[config.mk]
export PLATFORM = ihp-sg13g2
export DESIGN_NAME = dram_cmd_gen
export DESIGN_NICKNAME = d
export VERILOG_FILES = /design/src/rtl/dram_cmd_gen.sv
export SDC_FILE = /design/constraint.sdc
export NUM_CORES = 1
export LEC_CHECK = 0
export ABC_AREA = 1
export ABC_CLOCK_PERIOD_IN_PS = 1750
export CAP_MARGIN = 10
export CORE_ASPECT_RATIO = 1.25
export CORE_MARGIN = 22
export CORE_UTILIZATION = 57
export DETAILED_ROUTE_END_ITERATION = 7
export DONT_BUFFER_PORTS = 1
export PLACE_DENSITY = 0.77
export SLEW_MARGIN = 10
export SYNTH_ARGS = -nofsm -noshare
export SYNTH_HDL_FRONTEND = slang
export SYNTH_SLANG_ARGS = --single-unit
export TNS_END_PERCENT = 1
[constraint.sdc]
create_clock -name CPU_clk -period 1.75 [get_ports CPU_clk]
set_clock_uncertainty 0.15 [all_clocks]
set_input_delay 0.0875 -clock CPU_clk [delete_from_list [all_inputs] [get_ports CPU_clk]]
set_output_delay 0.0875 -clock CPU_clk [all_outputs]
set_load 0.01 [all_outputs]
[src/rtl/dram_cmd_gen.sv]
// In-order DDR4 command sequencer: decodes one request at a time and issues PRE/ACT/RD/WR
// on DRAM edges with per-bank open-row tracking. Define CLOSED_PAGE_EN for auto-precharge.
module dram_cmd_gen #(
    parameter int unsigned ADDRESS_WIDTH = 33,
    parameter int unsigned CLK_RATIO     = 2,
    parameter int unsigned T_RCD         = 24,
    parameter int unsigned T_RP          = 24,
    parameter int unsigned T_RAS         = 52,
    parameter int unsigned T_CAS         = 24,
    parameter int unsigned T_CWL         = 20,
    parameter int unsigned T_BURST       = 4,
    parameter int unsigned TMR_W         = 7
) (
    input  logic                     CPU_clk,
    input  logic                     rst,
    input  logic                     req_valid,
    output logic                     req_ready,
    input  logic [1:0]               opcode_in,   // parsed_op_t: 0=READ, 1=WRITE, 2=IFETCH
    input  logic [ADDRESS_WIDTH-1:0] address_in,
    output logic                     cmd_valid,
    output logic [1:0]               cmd,
    output logic [1:0]               cmd_bg,
    output logic [1:0]               cmd_bank,
    output logic [14:0]              cmd_row,
    output logic [10:0]              cmd_col,
    output logic                     done_s
);

    localparam logic [1:0] OP_WRITE = 2'd1;
    localparam logic [1:0] CMD_PRE = 2'd0, CMD_ACT = 2'd1, CMD_RD = 2'd2, CMD_WR = 2'd3;
    localparam int unsigned NUM_BANKS = 16;
    localparam int unsigned PH_W = (CLK_RATIO > 1) ? $clog2(CLK_RATIO) : 1;

    if (ADDRESS_WIDTH != 33) begin : g_chk_aw
        $fatal(1, "dram_cmd_gen: ADDRESS_WIDTH must be 33");
    end
    if (CLK_RATIO < 1) begin : g_chk_ratio
        $fatal(1, "dram_cmd_gen: CLK_RATIO must be >= 1");
    end
    if (T_RCD >= (1 << TMR_W) || T_RP >= (1 << TMR_W) || T_RAS >= (1 << TMR_W) ||
        (T_CAS + T_BURST) >= (1 << TMR_W) || (T_CWL + T_BURST) >= (1 << TMR_W)) begin : g_chk_t
        $fatal(1, "dram_cmd_gen: timing parameter does not fit in TMR_W bits");
    end

    // Loads happen on the issuing DRAM edge, which already counts as one elapsed DRAM clock.
    localparam logic [TMR_W-1:0] LD_RCD = TMR_W'((T_RCD > 0) ? T_RCD - 1 : 0);
    localparam logic [TMR_W-1:0] LD_RP  = TMR_W'((T_RP > 0) ? T_RP - 1 : 0);
    localparam logic [TMR_W-1:0] LD_RAS = TMR_W'((T_RAS > 0) ? T_RAS - 1 : 0);
    localparam logic [TMR_W-1:0] LD_RD  = TMR_W'(T_CAS + T_BURST - 1);
    localparam logic [TMR_W-1:0] LD_WR  = TMR_W'(T_CWL + T_BURST - 1);

    typedef enum logic [2:0] {StIdle, StDecode, StPre, StAct, StCol, StData, StDrain} state_e;

    state_e            state_q, state_d;
    logic              req_ready_q;
    logic [PH_W-1:0]   phase_q;
    logic [TMR_W-1:0]  gap_q, data_q;
    logic [TMR_W-1:0]  tras_q [NUM_BANKS];
    logic [14:0]       open_row_q [NUM_BANKS];
    logic [NUM_BANKS-1:0] open_q;
    logic              is_wr_q;
    logic [1:0]        bg_q, bank_q;
    logic [14:0]       row_q;
    logic [10:0]       col_q;

    logic              dram_edge, accept;
    logic [3:0]        bank_idx;
    logic              pre_fire, act_fire, col_fire;
    logic [2:0]        unused_addr_bits;

    assign unused_addr_bits = address_in[2:0];
    assign dram_edge = (phase_q == '0);
    assign accept    = (state_q == StIdle) && req_valid && req_ready_q;
    assign bank_idx  = {bg_q, bank_q};

    assign req_ready = req_ready_q;
    assign cmd_bg    = bg_q;
    assign cmd_bank  = bank_q;
    assign cmd_row   = row_q;
    assign cmd_col   = col_q;

    function automatic logic [TMR_W-1:0] sat_dec(input logic [TMR_W-1:0] t);
        return (t == '0) ? '0 : t - TMR_W'(1);
    endfunction

    always_comb begin
        state_d   = state_q;
        cmd_valid = 1'b0;
        cmd       = CMD_PRE;
        done_s    = 1'b0;
        pre_fire  = 1'b0;
        act_fire  = 1'b0;
        col_fire  = 1'b0;
        unique case (state_q)
            StIdle: if (accept) state_d = StDecode;
            StDecode: begin
                if (!open_q[bank_idx])                 state_d = StAct;
                else if (open_row_q[bank_idx] == row_q) state_d = StCol;
                else                                   state_d = StPre;
            end
            StPre: if (dram_edge && tras_q[bank_idx] == '0) begin
                pre_fire = 1'b1;
                state_d  = StAct;
            end
            StAct: if (dram_edge && gap_q == '0) begin
                act_fire = 1'b1;
                state_d  = StCol;
            end
            StCol: if (dram_edge && gap_q == '0) begin
                col_fire = 1'b1;
                state_d  = StData;
            end
            StData: if (dram_edge && data_q == '0) begin
`ifdef CLOSED_PAGE_EN
                if (tras_q[bank_idx] == '0) begin
                    pre_fire = 1'b1;
                    state_d  = StDrain;
                end
`else
                done_s  = 1'b1;
                state_d = StIdle;
`endif
            end
            StDrain: if (dram_edge && gap_q == '0) begin
                done_s  = 1'b1;
                state_d = StIdle;
            end
            default: state_d = StIdle;
        endcase
        if (pre_fire) begin
            cmd_valid = 1'b1;
            cmd       = CMD_PRE;
        end else if (act_fire) begin
            cmd_valid = 1'b1;
            cmd       = CMD_ACT;
        end else if (col_fire) begin
            cmd_valid = 1'b1;
            cmd       = is_wr_q ? CMD_WR : CMD_RD;
        end
    end

    always_ff @(posedge CPU_clk) begin
        if (rst) begin
            state_q     <= StIdle;
            req_ready_q <= 1'b0;
            phase_q     <= '0;
            gap_q       <= '0;
            data_q      <= '0;
            open_q      <= '0;
            is_wr_q     <= 1'b0;
            bg_q        <= '0;
            bank_q      <= '0;
            row_q       <= '0;
            col_q       <= '0;
            for (int i = 0; i < NUM_BANKS; i++) begin
                tras_q[i]     <= '0;
                open_row_q[i] <= '0;
            end
        end else begin
            state_q     <= state_d;
            req_ready_q <= (state_d == StIdle);
            phase_q     <= (phase_q == PH_W'(CLK_RATIO - 1)) ? '0 : phase_q + PH_W'(1);
            if (dram_edge) begin
                gap_q  <= sat_dec(gap_q);
                data_q <= sat_dec(data_q);
                for (int i = 0; i < NUM_BANKS; i++) tras_q[i] <= sat_dec(tras_q[i]);
            end
            if (accept) begin
                is_wr_q <= (opcode_in == OP_WRITE);
                row_q   <= address_in[32:18];
                bg_q    <= address_in[7:6];
                bank_q  <= address_in[9:8];
                col_q   <= {address_in[17:10], address_in[5:3]};
            end
            if (pre_fire) begin
                open_q[bank_idx] <= 1'b0;
                gap_q            <= LD_RP;
            end
            if (act_fire) begin
                open_q[bank_idx]     <= 1'b1;
                open_row_q[bank_idx] <= row_q;
                gap_q                <= LD_RCD;
                tras_q[bank_idx]     <= LD_RAS;
            end
            if (col_fire) data_q <= is_wr_q ? LD_WR : LD_RD;
        end
    end

endmodule
Yosys cells after proc, flatten, opt, wreduce, memory -nomap -nowiden
Memory sizes are Yosys's and may differ from the RTL's. A register that Yosys moved wholly into a read port is not among the register bits.
Cells that the tools add are included.
{ "totals": {"ff_bits": 66, "latchBits": 0, "mem_bits_rw": 352, "rom_bits": 0, "inputBits": 38, "output_inout_bits": 35, "wordCells": 180, "memories": 2} }
{ "op_classes": {"n_addsub": 19, "multipliers": 0, "div": 0, "order_cmp": 2, "eq_ne": 10, "shifts": 0, "mux": 85, "bitwise": 20, "reduce_logical": 30} }
{ "memory_table": {"columns": ["name", "depth", "width", "read_ports", "rd_clocked_by_memory_dff", "write_ports", "line", "text"], "rows": [
  ["open_row_q", 16, 15, 1, 1, 16, "59", "logic [14:0] open_row_q [NUM_BANKS];"],
  ["tras_q", 16, 7, 17, 1, 17, "58", "logic [TMR_W-1:0] tras_q [NUM_BANKS];"]
]} }
{ "op_table": {"columns": ["op", "count"], "rows": [
  ["7-bit two-way mux", 36],
  ["7-bit logical NOT", 19],
  ["7-bit by 1-bit subtractor with 7-bit output, second input constant", 18],
  ["16-bit two-way mux", 3],
  ["3-bit two-way mux", 8],
  ["4-bit two-way mux", 6],
  ["1-bit two-way mux", 21],
  ["3-bit case mux with 7 select lines", 1],
  ["16-bit bitwise AND", 1],
  ["16-bit NOT", 1],
  ["1-bit bitwise OR", 16],
  ["16-bit bitwise OR", 1],
  ["15-bit == test", 1],
  ["15-bit two-way mux", 1],
  ["5-bit two-way mux", 3],
  ["15-bit OR reduction", 1],
  ["3-bit == test, second input constant", 3],
  ["3-bit by 2-bit == test with 1-bit output, second input constant", 2],
  ["1-bit logical AND", 6],
  ["3-bit logical NOT", 2],
  ["2-bit two-way mux", 3],
  ["4-bit by 5-bit less-than comparator with 1-bit output, second input constant", 1],
  ["1-bit binary-select mux with 4-bit select", 1],
  ["1-bit demux with 4-bit select", 1],
  ["10 further kinds", 10]
]} }

Depth between registers and ports, before layout
Gate-level depths: netlist (run 1).
{ "logic_depth": {"depth_word": 10, "depth_mapped": 18, "ltp_nobuf": 16} }

Worst setup path before layout (run 1)
Ideal clock, no wire load.
{ "synth_path": {"kind": "reg2reg", "start": "register gap_q[0]", "end": "memory open_row_q[9][3]", "setup_time_ps": 128, "arrival_ps": 1364, "required_ps": 1472, "slack_ps": 108, "path_stages_with_launch": 15, "path_buffers": 3, "synth_period_minus_slack_ps": 1642, "cell_sequence": "dfrbpq_1 > nor2_2 > nand2_2 > nor3_2 > nand3_1 > nor2_2 > nand2_2 > inv_8 > buf_16 > nand2_2 > buf_8 > nor2_2 > buf_8 > nand2_1 > o21ai_1"} }
{ "synth_rtl": {"columns": ["item", "line", "text"], "rows": [
  ["start: declaration", "57", "logic [TMR_W-1:0] gap_q, data_q;"],
  ["start signal: assignment", "164", "gap_q <= sat_dec(gap_q);"],
  ["end: declaration", "59", null]
]} }

==> results of run 1 <==
## how the worst min path moves through the flow
stage | end | start | cells after the start | slack (ps)
floorplan | is_wr_q | opcode_in[0] | 2 | 60
global placement | cmd_row[13] | address_in[31] | 2 | 80
detailed placement | cmd_col[6] | address_in[13] | 2 | 80
CTS | gap_q[1] | rst | 1 | -240
global route | open_row_q[5][4] | rst | 4 | 30
finish | open_row_q[5][4] | rst | 4 | 20
## through the flow
stage | hold slack [ps] | instance area, um^2
final | 22.02 | 50230
after global routing | 27.03 | 50230
after floorplan | 60.08 | 43240
after global placement | 80.25 | 45350
after CTS | -244.3 | 49500
after detailed placement | 82.77 | 45390
## timing repair
action / CTS / global route
hold buffers: 38 / 2
endpoints found under the hold margin: 228 / 160
setup endpoints to repair: 140 / 333
gates resized for setup: 82 / 108
setup buffers: 13 / 0
pin swaps: 28 / 21
## critical path: stages, from the launching register on
cell      delay, ps
dfrbpq_2        210
buf_8           110
buf_16           80
buf_2           100
buf_2           100
nand2_1          50
nand3_1          80
nand3_1          50
nand3_1         190
nand3_1         110
nand2_2          80
nor2_2           70
nand2_2          60
nor2_2           70
nand3_1         180
buf_4           130
nand3_1          50
nor2_1           40
## power by group through the flow
stage	combinational, W	clock [W]	sequential, W
floorplan	0.00478	0	0.0151
global placement	0.00723	0	0.0153
CTS	0.00796	0.00824	0.0152
detailed placement	0.00752	0	0.0153
finish	0.00836	0.00824	0.0152
global route	0.00913	0.00858	0.0153
## synth_stat cells, drive strengths merged
| master | number |
|---|---|
| a21o | 15 |
| a21oi | 114 |
| a221oi | 1 |
| a22oi | 35 |
| and2 | 4 |
| and3 | 2 |
| buf | 224 |
| dfrbpq | 422 |
| inv | 255 |
| nand2 | 598 |
| nand2b | 14 |
| nand3 | 373 |
| nand3b | 8 |
| nand4 | 5 |
| nor2 | 157 |
| nor2b | 12 |
| nor3 | 46 |
| nor4 | 1 |
| o21ai | 372 |
| or2 | 1 |
| or3 | 1 |
| tiehi | 1 |
| xnor2 | 39 |
| xor2 | 2 |
## flip-flops by register name, summed over array words and instances, names as in the netlist, named ones only
register and flops:
cmd_col 11, cmd_bank 2, tras_q 112, phase_q 1
cmd_row 15, data_q 7, gap_q 7, open_q 16
is_wr_q 1, req_ready 1, cmd_bg 2, state_q 3
open_row_q 240
## cell type report
| cell class | count | area [um^2] | share of cell area, % |
|---|---|---|---|
| clock inverters | 1 | 7.258 | 0.01445 |
| flip-flops and latches | 422 | 20680 | 41.18 |
| multi-input cells | 1800 | 15890 | 31.63 |
| clock buffers | 65 | 2948 | 5.870 |
| repair buffers | 508 | 6109 | 12.16 |
| tie cells | 422 | 3063 | 6.097 |
| inverters | 255 | 1531 | 3.049 |
## kinds of logic after synthesis
family	synth area share, %
AND/OR/NAND/NOR	24.82
buffers and inverters	9.781
other	0.01806
XOR/XNOR	1.481
flip-flops	51.45
AO/OA/AOI/OAI	12.44
## per-layer routing
metal	part of all wire (%)	vias to the layer above	global-route usage [%]
Metal1	-	10290	-
Metal2	52	9880	33.99
Metal3	38	1155	17.27
Metal4	9.9	12	1.487
Metal5	0.052	-	0
==> results.md, run 1 <==
* Status: finished, violations left
* Failing checks: max-fanout violations, negative setup slack
* Seq/Total Area, Yosys at 51.45%
* Max-fanout violation count at 1
* GP Congestion at between 0.5 and 0.6
* Post-Route WL at between 90000 and 100000 um
* Worst slew pin tran at 335.0 ps
* Area contributors post-synth: dfrbpq_1 51%, nand2_1 10%, nand3_1 8.4%, o21ai_1 8.4%, inv_1 3.2%
* CTS tree: done
* Remaining global-route overflow at 0
* WL/cell at 27.59 um
* Critical path arrival at 2040 ps
* Worst-Skew Late Latency at slightly below 300 ps
* Largest net degree at the start of global routing at 37
* Synth area leader: dfrbpq_1
* Layout Cells excl Fill at 3473
* Area growth syn-to-layout at 25.01%
* Peak VDD IR at 0.02438 V
* Mapped Cells at 2702
* Cells on worst reg2reg path at 17
* Fillers at 3085
* WL Metal4 at 9527 um
* Avg Cell Area, Syn at about 15 um^2
* Leak Pwr at approximately 1600 nW
* Max Slew Vio Count at 0
* Final Net Count at between 3000 and 4000
* Final Hold Fails at 0
* Cell area after synthesis at between 40000 and 50000 um^2
* PortBufs at 0
* CP max FO at 6
* Switching pwr at about 0.0084 W
* First-pass GRT wire length at roughly 140000 um
* CP endpoint kind: flop
* DRT Metal2 WL at between 40000 and 50000 um
* CTS Buf Count at slightly above 60
* P_int at between 0.02 and 0.025 W
* CP required at 1770 ps
* Post-layout util at 71.85%
* Residual DRC at 0
* Crit path capture: req_ready
* Die span in y at approximately 340 um
* # IOs at 73
* Yosys top cell area share at 51.45%
* Switching Share at between 20% and 30%
* Yosys reg bits at 422
* Root Driver: buf_16
* RSZ-0062 raised after global routing: true
* Share of cells above drive strength 1 at 11.78%
* Period minus WS final at ~2000 ps
* CTS sink count at 422
* Initial Utilization at approximately 57%
* Max_slew headroom at about 87%
* DRT Pass-1 Iters at 5
* Synth Warn # at 1
* Setup slack after layout at -263.9 ps
* WL Metal3 at approximately 37000 um
* Worst setup SP type: flop
* H-Tree Depth at 3
* R2r setup slk at -260 ps
* Placed Cells at between 3000 and 4000
* Via/cell ratio at 6.143
* Die X at 281.5 um
* Die ar. at between 90000 and 100000 um^2
* Max-Cap Viols at 0
* Clk slew on worst S/H paths at ~30 ps
* Initial antenna violation count at 0
* HP Class: primary input to flop
* Core area at 69910 um^2
* # rows at 78
* Most common cell after layout, fill and taps aside: nand2_1
* DP HPWL at between 70000 and 80000 um
* CTS Buffer Depth at 3
* Cell variety after synth at 36
* Vias in the first global route at between 20000 and 25000
* Setup violators final at 49
* Commonest cells after routing, fill and taps aside: 519 x nand2_1, 422 x tiehi, 416 x dfrbpq_1, 373 x nand3_1, 372 x o21ai_1
* Clk pwr share at between 20 and 30%
* Crit path kind: flop to flop
* Antenna diodes at 0
* Max Fclk at 496.5 MHz
* Total negative slack at -1807 ps
* Pwr per Cell Area at around 630 nW/um^2
* Tcrit/Tclk final at 115.1%
* Overall routing resource usage at between 10% and 20%
* Detailed Route Iter0 Violations at ~1700
* Well tap count at 0
* Pre-CTS setup slack at -483.2 ps
* Seq pwr share at a little under half
* Vias after detailed routing at 21340
* Gate power share at between 20% and 30%
* Worst r2r dst: req_ready
* Design Power at 0.03185 W
* Final ANT Viol Nets at 0
No activity file was read; power rests on OpenSTA's default activity.
==> run 2, diff against run 1 <==
--- a/config.mk
+++ b/config.mk
@@ -13,7 +13,9 @@
 export CORE_UTILIZATION = 57
 export DETAILED_ROUTE_END_ITERATION = 7
 export DONT_BUFFER_PORTS = 1
+export MAX_ROUTING_LAYER = Metal4
 export PLACE_DENSITY = 0.77
+export RECOVER_POWER = 100
 export SLEW_MARGIN = 10
 export SYNTH_ARGS = -nofsm -noshare
 export SYNTH_HDL_FRONTEND = slang
==> run 2 against run 1 <==
Against the previous run: utilization is essentially flat; critical path depth is the same; via count about the same; the run still ends with max-fanout violations, negative setup slack unresolved; clock-buffer cell count is the same; power is 0.10% lower; global-route usage is 4.9 points higher.
==> results.md, run 2 (synthesis results as in run 1) <==
* Via/cell ratio at 6.139 (about the same)
* Most common cell after layout, fill and taps aside: nand2_1
* Hold path start: rst
* Largest Register: open_row_q
* PortBufs at 0 (unchanged)
* Peak VDD IR at 0.02431 V (-0.30%)
* CTS Buf Count at 62 (unchanged)
* Share of cells above drive strength 1 at 11.75% (-0.029 points)
* Largest net degree at the start of global routing at 37 (unchanged)
* Die X at 281.5 um (unchanged)
* CP endpoint kind: flop
* CP dominant cell by count: nand3_1
* CTS tree: done
* Die ar. at 95940 um^2 (unchanged)
* CP required at 1770 ps (about the same)
* Vias after detailed routing at 21320 (-0.075%)
* Worst-Skew Late Latency at 290 ps (about the same)
* Worst slew pin tran at 324.3 ps (-10.70 ps)
* DP HPWL at 72810 um (unchanged)
* Max-Cap Viols at 0 (unchanged)
* CTS Buffer Depth at 3 (unchanged)
* CP max FO at 8 (+2)
* Period minus WS final at 2006 ps (-8.355 ps)
* Overall routing resource usage at 17.54% (+4.9 points)
* Fillers at 3088 (+0.097%)
* Post-layout util at 71.83% (about the same)
* WHS at 16.44 ps (-5.576 ps)
* P_int at 0.02345 W (about the same)
* Max Fclk at 498.6 MHz (+0.42%)
* DRT Pass-1 Iters at 7 (+2)
* Leak Pwr at 1589 nW (about the same)
* Post-Route WL at 95700 um (-0.13%)
* Seq pwr share at 47.9% (about the same)
* Layout Cells excl Fill at 3473 (unchanged)
* HP Class: primary input to flop
* RSZ-0062 raised after global routing: true
* Crit-path cells: buf_2 -> buf_8 -> buf_4 -> buf_8 -> nand2_1 -> nand3_1 -> nand3_1 -> nand3_1 -> nand3_1 -> nand2_1 -> nor2_2 -> nand2_1 -> nor2_2 -> nand3_1 -> buf_4 -> nand3_1 -> nor2_1
* Switching Share at 26.29% (-0.032 points)
* Hold Path Depth at 3 (-1)
* First-pass GRT wire length at 144600 um (+0.23%)
* # IOs at 73 (unchanged)
* Clk slew on worst S/H paths at 30 ps (about the same)
* Max Slew Vio Count at 0 (unchanged)
* Failing checks: max-fanout violations, negative setup slack
* Max_slew headroom at 87.07% (+0.43 points)
* Pwr per Cell Area at 633.5 nW/um^2 (about the same)
* Final ANT Viol Nets at 0 (unchanged)
* GP Congestion at 0.6557 (+24%)
* Antenna diodes at 0 (unchanged)
* Placed Cells at 3355 (unchanged)
* Vias in the first global route at 20360 (+0.65%)
* Slowest cell on crit path: nand3_1
* Status: finished, violations left
* Root Driver: buf_16
* Final Net Count at 3509 (unchanged)
* Switching pwr at 0.008364 W (-0.23%)
* Commonest cells after routing, fill and taps aside: 516 x nand2_1, 422 x tiehi, 416 x dfrbpq_1, 373 x nand3_1, 372 x o21ai_1
* # rows at 78 (unchanged)
* Final Hold Fails at 0 (unchanged)
* Critical path arrival at 2030 ps (about the same)
* Setup slack after layout at -255.6 ps (+8.355 ps)
* R2r setup slk at -260 ps (about the same)
* Largest stage delay, worst path at 220 ps (about the same)
* Cells on worst reg2reg path at 17 (unchanged)
* Residual DRC at 0 (unchanged)
* Top Registers: open_row_q x240, tras_q x112, open_q x16
* Initial Utilization at 57.47% (unchanged)
* Max-fanout violation count at 1 (unchanged)
* Worst r2r dst: req_ready
* Tcrit/Tclk final at 114.6% (-0.48 points)
* H-Tree Depth at 3 (unchanged)
* Detailed Route Iter0 Violations at 1617 (-7.4%)
* Die span in y at 340.8 um (unchanged)
* Setup violators final at 41 (-16%)
* Well tap count at 0 (unchanged)
* Crit path kind: flop to flop
* Core area at 69910 um^2 (unchanged)
* Crit path capture: req_ready
* Max reg flops at 240 (unchanged)
* Clk pwr share at 25.9% (about the same)
* Worst setup SP type: flop
* CTS sink count at 422 (unchanged)
* WL/cell at 27.56 um (-0.13%)
* Remaining global-route overflow at 0 (unchanged)
* Gate power share at 26.2% (about the same)
* Area growth syn-to-layout at 24.99% (about the same)
* Initial antenna violation count at 0 (unchanged)
run 2: cell types whose count changed in the layout (fill, tap and decap cells not counted):
cell / previous run / this run
buf_1: 289 / 293
buf_2: 62 / 59
nand2_1: 519 / 516
buf_8: 77 / 76
nand2_2: 79 / 82
run 2: timing repair:
action,in CTS,in global routing
hold endpoints to repair,228,159
pin swaps,28,20
setup buffers,13,0
hold buffers,38,2
setup endpoints to repair,140,333
gates resized for setup,82,110
run 2: worst min-delay path by stage:
stage                       end  slack, ps
2_1_floorplan           is_wr_q         60
3_3_place_gp        cmd_row[13]         80
3_5_place_dp         cmd_col[6]         80
4_1_cts                gap_q[1]       -240
5_1_grt        open_row_q[5][4]         30
6_report          tras_q[13][3]         20
run 2: layout make-up:
| type | instances | area, um^2 | share of cell area (%) |
|---|---|---|---|
| multi-input combinational | 1800 | 15900 | 31.66 |
| clock inverter | 1 | 7.258 | 0.01445 |
| timing repair buffer | 508 | 6087 | 12.12 |
| clock buffer | 65 | 2948 | 5.871 |
| sequential | 422 | 20680 | 41.19 |
| tie | 422 | 3063 | 6.099 |
| inverter | 255 | 1531 | 3.049 |
run 2: power by group through the flow:
stage	Clock (W)	Sequential, W	Combinational [W]
detailed placement	0	0.0153	0.00752
finish	0.00823	0.0152	0.00835
global route	0.00858	0.0153	0.00911
floorplan	0	0.0151	0.00478
global placement	0	0.0153	0.00723
CTS	0.00824	0.0152	0.00796
run 2: through the flow:
stage / total power [W] / setup TNS [ps] / setup WS (ps) / area (um^2)
final: 0.03181 / -1801 / -255.6 / 50220
after global routing: 0.03301 / -30000 / -339.0 / 50220
after CTS: 0.03143 / -2283 / -200.4 / 49500
after detailed placement: 0.02283 / -8187 / -483.2 / 45390
after floorplan: 0.01985 / 0 / 108.0 / 43240
after global placement: 0.02248 / -2860 / -352.2 / 45350
run 2: per-layer routing:
layer | up-vias | GRT usage, % | routed length [um]
Metal5 | - | - | 0
Metal4 | 0 | 1.558 | 9690
Metal3 | 1234 | 17.32 | 36610
Metal2 | 9792 | 33.81 | 49400
Metal1 | 10290 | - | -
run 2: critical path: cells and delay by family, from the launching register on:
family / cells / cell delay (ps)
DFF: 1 / 210
and+or+nand+nor: 12 / 1050
buffers and inverters: 5 / 490
==> run 3, diff against run 2 <==
--- a/config.mk
+++ b/config.mk
@@ -7,14 +7,14 @@
 export LEC_CHECK = 0
 export ABC_AREA = 1
 export ABC_CLOCK_PERIOD_IN_PS = 1750
+export BUFFER_PORTS_ARGS = -buffer_cell sg13g2_buf_2
 export CAP_MARGIN = 10
 export CORE_ASPECT_RATIO = 1.25
 export CORE_MARGIN = 22
-export CORE_UTILIZATION = 57
+export CORE_UTILIZATION = 56
 export DETAILED_ROUTE_END_ITERATION = 7
-export DONT_BUFFER_PORTS = 1
 export MAX_ROUTING_LAYER = Metal4
-export PLACE_DENSITY = 0.77
+export PLACE_DENSITY = 0.79
 export RECOVER_POWER = 100
 export SLEW_MARGIN = 10
 export SYNTH_ARGS = -nofsm -noshare
==> run 3 against run 2 <==
Against the previous run: the flow finishes with violations (negative setup slack); sequential power is essentially flat; routed wire length grew 1.2%; final cell count grew 1.0%; power grew 0.88%; clock-buffer cell count is the same; via count grew 2.1%; die area grew 1.5%; fmax grew 3.3%; global-route usage is essentially flat; setup slack gained 65 ps; worst hold slack gained 25 ps; first-iteration DRC count grew 17%; largest cell class unchanged; largest power group unchanged.
==> results.md, run 3 (synthesis results as in run 1) <==
* Final Cell Area at 50400 um^2 (+0.35%)
* Switching Share at 26.83% (+0.53 points)
* CTS Buffer Depth at 3 (unchanged)
* P_int at 0.02348 W (+0.15%)
* # rows at 79 (+1.3%)
* Total negative slack at -3795 ps (-1994 ps)
* Worst setup SP type: flop
* Tcrit/Tclk final at 110.9% (-3.7 points)
* Largest stage delay, worst path at 220 ps (about the same)
* Pwr per Cell Area at 636.8 nW/um^2 (+0.53%)
* CTS Buf Count at 62 (unchanged)
* First-pass GRT wire length at 145900 um (+0.86%)
* Max Slew Vio Count at 0 (unchanged)
* Max Fclk at 515.3 MHz (+3.3%)
* DP HPWL at 72400 um (-0.56%)
* Top Registers: open_row_q x240, tras_q x112, open_q x16
* Grt Metal2 use at 34.66% (+0.85 points)
* Setup slack after layout at -190.6 ps (+64.98 ps)
* CP dominant cell by count: nand2_2
* DRT Pass-1 Iters at 7 (unchanged)
* H-Tree Depth at 3 (unchanged)
* Max_slew headroom at 85.68% (-1.4 points)
* Failing checks: negative setup slack
* Metal4 GRT Util at 1.313% (-0.25 points)
* Leak Pwr at 1663 nW (+4.7%)
* CTS sink count at 422 (unchanged)
* Vias in the first global route at 20550 (+0.97%)
* Worst slew pin tran at 359.2 ps (+34.87 ps)
* CP required at 1760 ps (about the same)
* Grt Metal3 use at 16.86% (-0.46 points)
* Residual DRC at 0 (unchanged)
* Clk pwr share at 25.7% (-0.2 points)
* Core area at 71380 um^2 (+2.1%)
* Crit path kind: flop to flop
* Vias after detailed routing at 21760 (+2.1%)
* Die ar. at 97400 um^2 (+1.5%)
* Clk slew on worst S/H paths at 30 ps (about the same)
* Placed Cells at 3374 (+0.57%)
* Max-fanout violation count at 0 (-1)
* Cell family with most CP delay: simple AND/OR/NAND/NOR gates
* Fillers at 3243 (+5.0%)
* CP max FO at 8 (unchanged)
* Slowest cell on crit path: dfrbpq_2
* Crit-path cells: inv_4 -> buf_16 -> buf_16 -> buf_16 -> buf_8 -> nand2_2 -> nand3_1 -> nand3_1 -> nand3_1 -> buf_1 -> nand2_1 -> nand2_1 -> nand2_2 -> nor2_2 -> nand2_2 -> nor2_2 -> nand2_2 -> nand2_2 -> buf_1 -> a21oi_2
* Worst-Skew Late Latency at 290 ps (about the same)
* RSZ-0062 raised after global routing: true
* Worst path buffer plus inverter count at 7 (+2)
* WHS at 41.40 ps (+24.96 ps)
* Antenna diodes at 0 (unchanged)
* HP Class: primary input to flop
* # IOs at 73 (unchanged)
* Detailed Route Iter0 Violations at 1886 (+17%)
* Hold path start: rst
* GP Congestion at 0.6573 (+0.24%)
* Final Hold Fails at 0 (unchanged)
* Gate power share at 26.7% (+0.5 points)
* Max-Cap Viols at 0 (unchanged)
* Final ANT Viol Nets at 0 (unchanged)
* Switching pwr at 0.008609 W (+2.9%)
* Setup violators final at 89 (+120%)
* Via/cell ratio at 6.202 (+1.0%)
* Initial antenna violation count at 1 (+1)
* Final Net Count at 3545 (+1.0%)
* Commonest cells after routing, fill and taps aside: 522 x nand2_1, 422 x tiehi, 413 x dfrbpq_1, 373 x nand3_1, 372 x o21ai_1
* Largest net degree at the start of global routing at 9 (-76%)
* Well tap count at 0 (unchanged)
* Overall routing resource usage at 17.55% (about the same)
* Initial Utilization at 56.29% (-1.2 points)
* Period minus WS final at 1941 ps (-64.98 ps)
* Die X at 283.6 um (+0.75%)
* Die span in y at 343.5 um (+0.77%)
* WL/cell at 27.60 um (+0.17%)
* Critical path arrival at 1950 ps (-80 ps)
* CTS tree: done
* Layout Cells excl Fill at 3509 (+1.0%)
* Remaining global-route overflow at 0 (unchanged)
* Max reg flops at 240 (unchanged)
* Peak VDD IR at 0.03656 V (+50%)
* Area growth syn-to-layout at 25.43%
* CP endpoint kind: flop
* PortBufs at 69 (+69)
* Root Driver: buf_16
* Largest Register: open_row_q
* Most common cell after layout, fill and taps aside: nand2_1
* R2r setup slk at -190 ps (+60 ps)
* Seq pwr share at 47.6% (-0.3 points)
* Grt peak-use layer: Metal2
* Post-Route WL at 96860 um (+1.2%)
* DP Area at 45640 um^2 (+0.56%)
* Status: finished, violations left
* Share of cells above drive strength 1 at 13.22% (+1.5 points)
## run 3: final cells by class
| cell class | count | area (um^2) | area share [%] |
|---|---|---|---|
| flip-flops and latches | 422 | 20690 | 41.05 |
| multi-input cells | 1800 | 15940 | 31.62 |
| repair buffers | 544 | 6222 | 12.35 |
| tie cells | 422 | 3063 | 6.077 |
| clock buffers | 65 | 2948 | 5.850 |
| inverters | 255 | 1530 | 3.035 |
| clock inverters | 1 | 7.258 | 0.01440 |
## run 3: power by group through the flow
stage	clock network [W]	logic, W	registers, W
after global routing	0.00857	0.00936	0.0154
after floorplan	0	0.00478	0.0151
final	0.00825	0.00858	0.0153
after detailed placement	0	0.00736	0.0153
after global placement	0	0.00707	0.0152
after CTS	0.00825	0.00817	0.0152
## run 3: worst register-to-register path, stage by stage (launching register included)
cell and delay [ps]:
dfrbpq_2 220, inv_4 50, buf_16 80, buf_16 70, buf_16 70, buf_8 60, nand2_2 30, nand3_1 40
nand3_1 170, nand3_1 100, buf_1 90, nand2_1 50, nand2_1 50, nand2_2 60, nor2_2 70, nand2_2 70
nor2_2 130, nand2_2 80, nand2_2 40, buf_1 80, a21oi_2 40
## run 3: final timing paths
kind / end / depth (start not counted)
min: tras_q[4][1] / 4
min reg2reg: tras_q[11][6] / 2
max reg2reg: state_q[1] / 20
max: state_q[1] / 20
## run 3: metal layers
metal,up-vias,wire (um)
Metal1,10370,-
Metal4,0,10460
Metal2,10020,50180
Metal3,1376,36210
Metal5,-,0
## run 3: what timing repair did
item / CTS / global route
setup buffers: 38 / 8
pin swaps: 46 / 26
gates cloned: 0 / 0
gates resized for setup: 124 / 100
hold buffers: 33 / 0
hold endpoints to repair: 35 / 0
setup endpoints to repair: 127 / 326
## run 3: metrics by stage
step | power [W] | utilization (%) | worst slack [ps]
floorplan | 0.01985 | - | 108.0
global placement | 0.02232 | 63.92 | -316.7
detailed placement | 0.02267 | 63.94 | -476.5
CTS | 0.03166 | 70.02 | -129.7
global route | 0.03328 | 70.60 | -356.1
finish | 0.03209 | 70.60 | -190.6
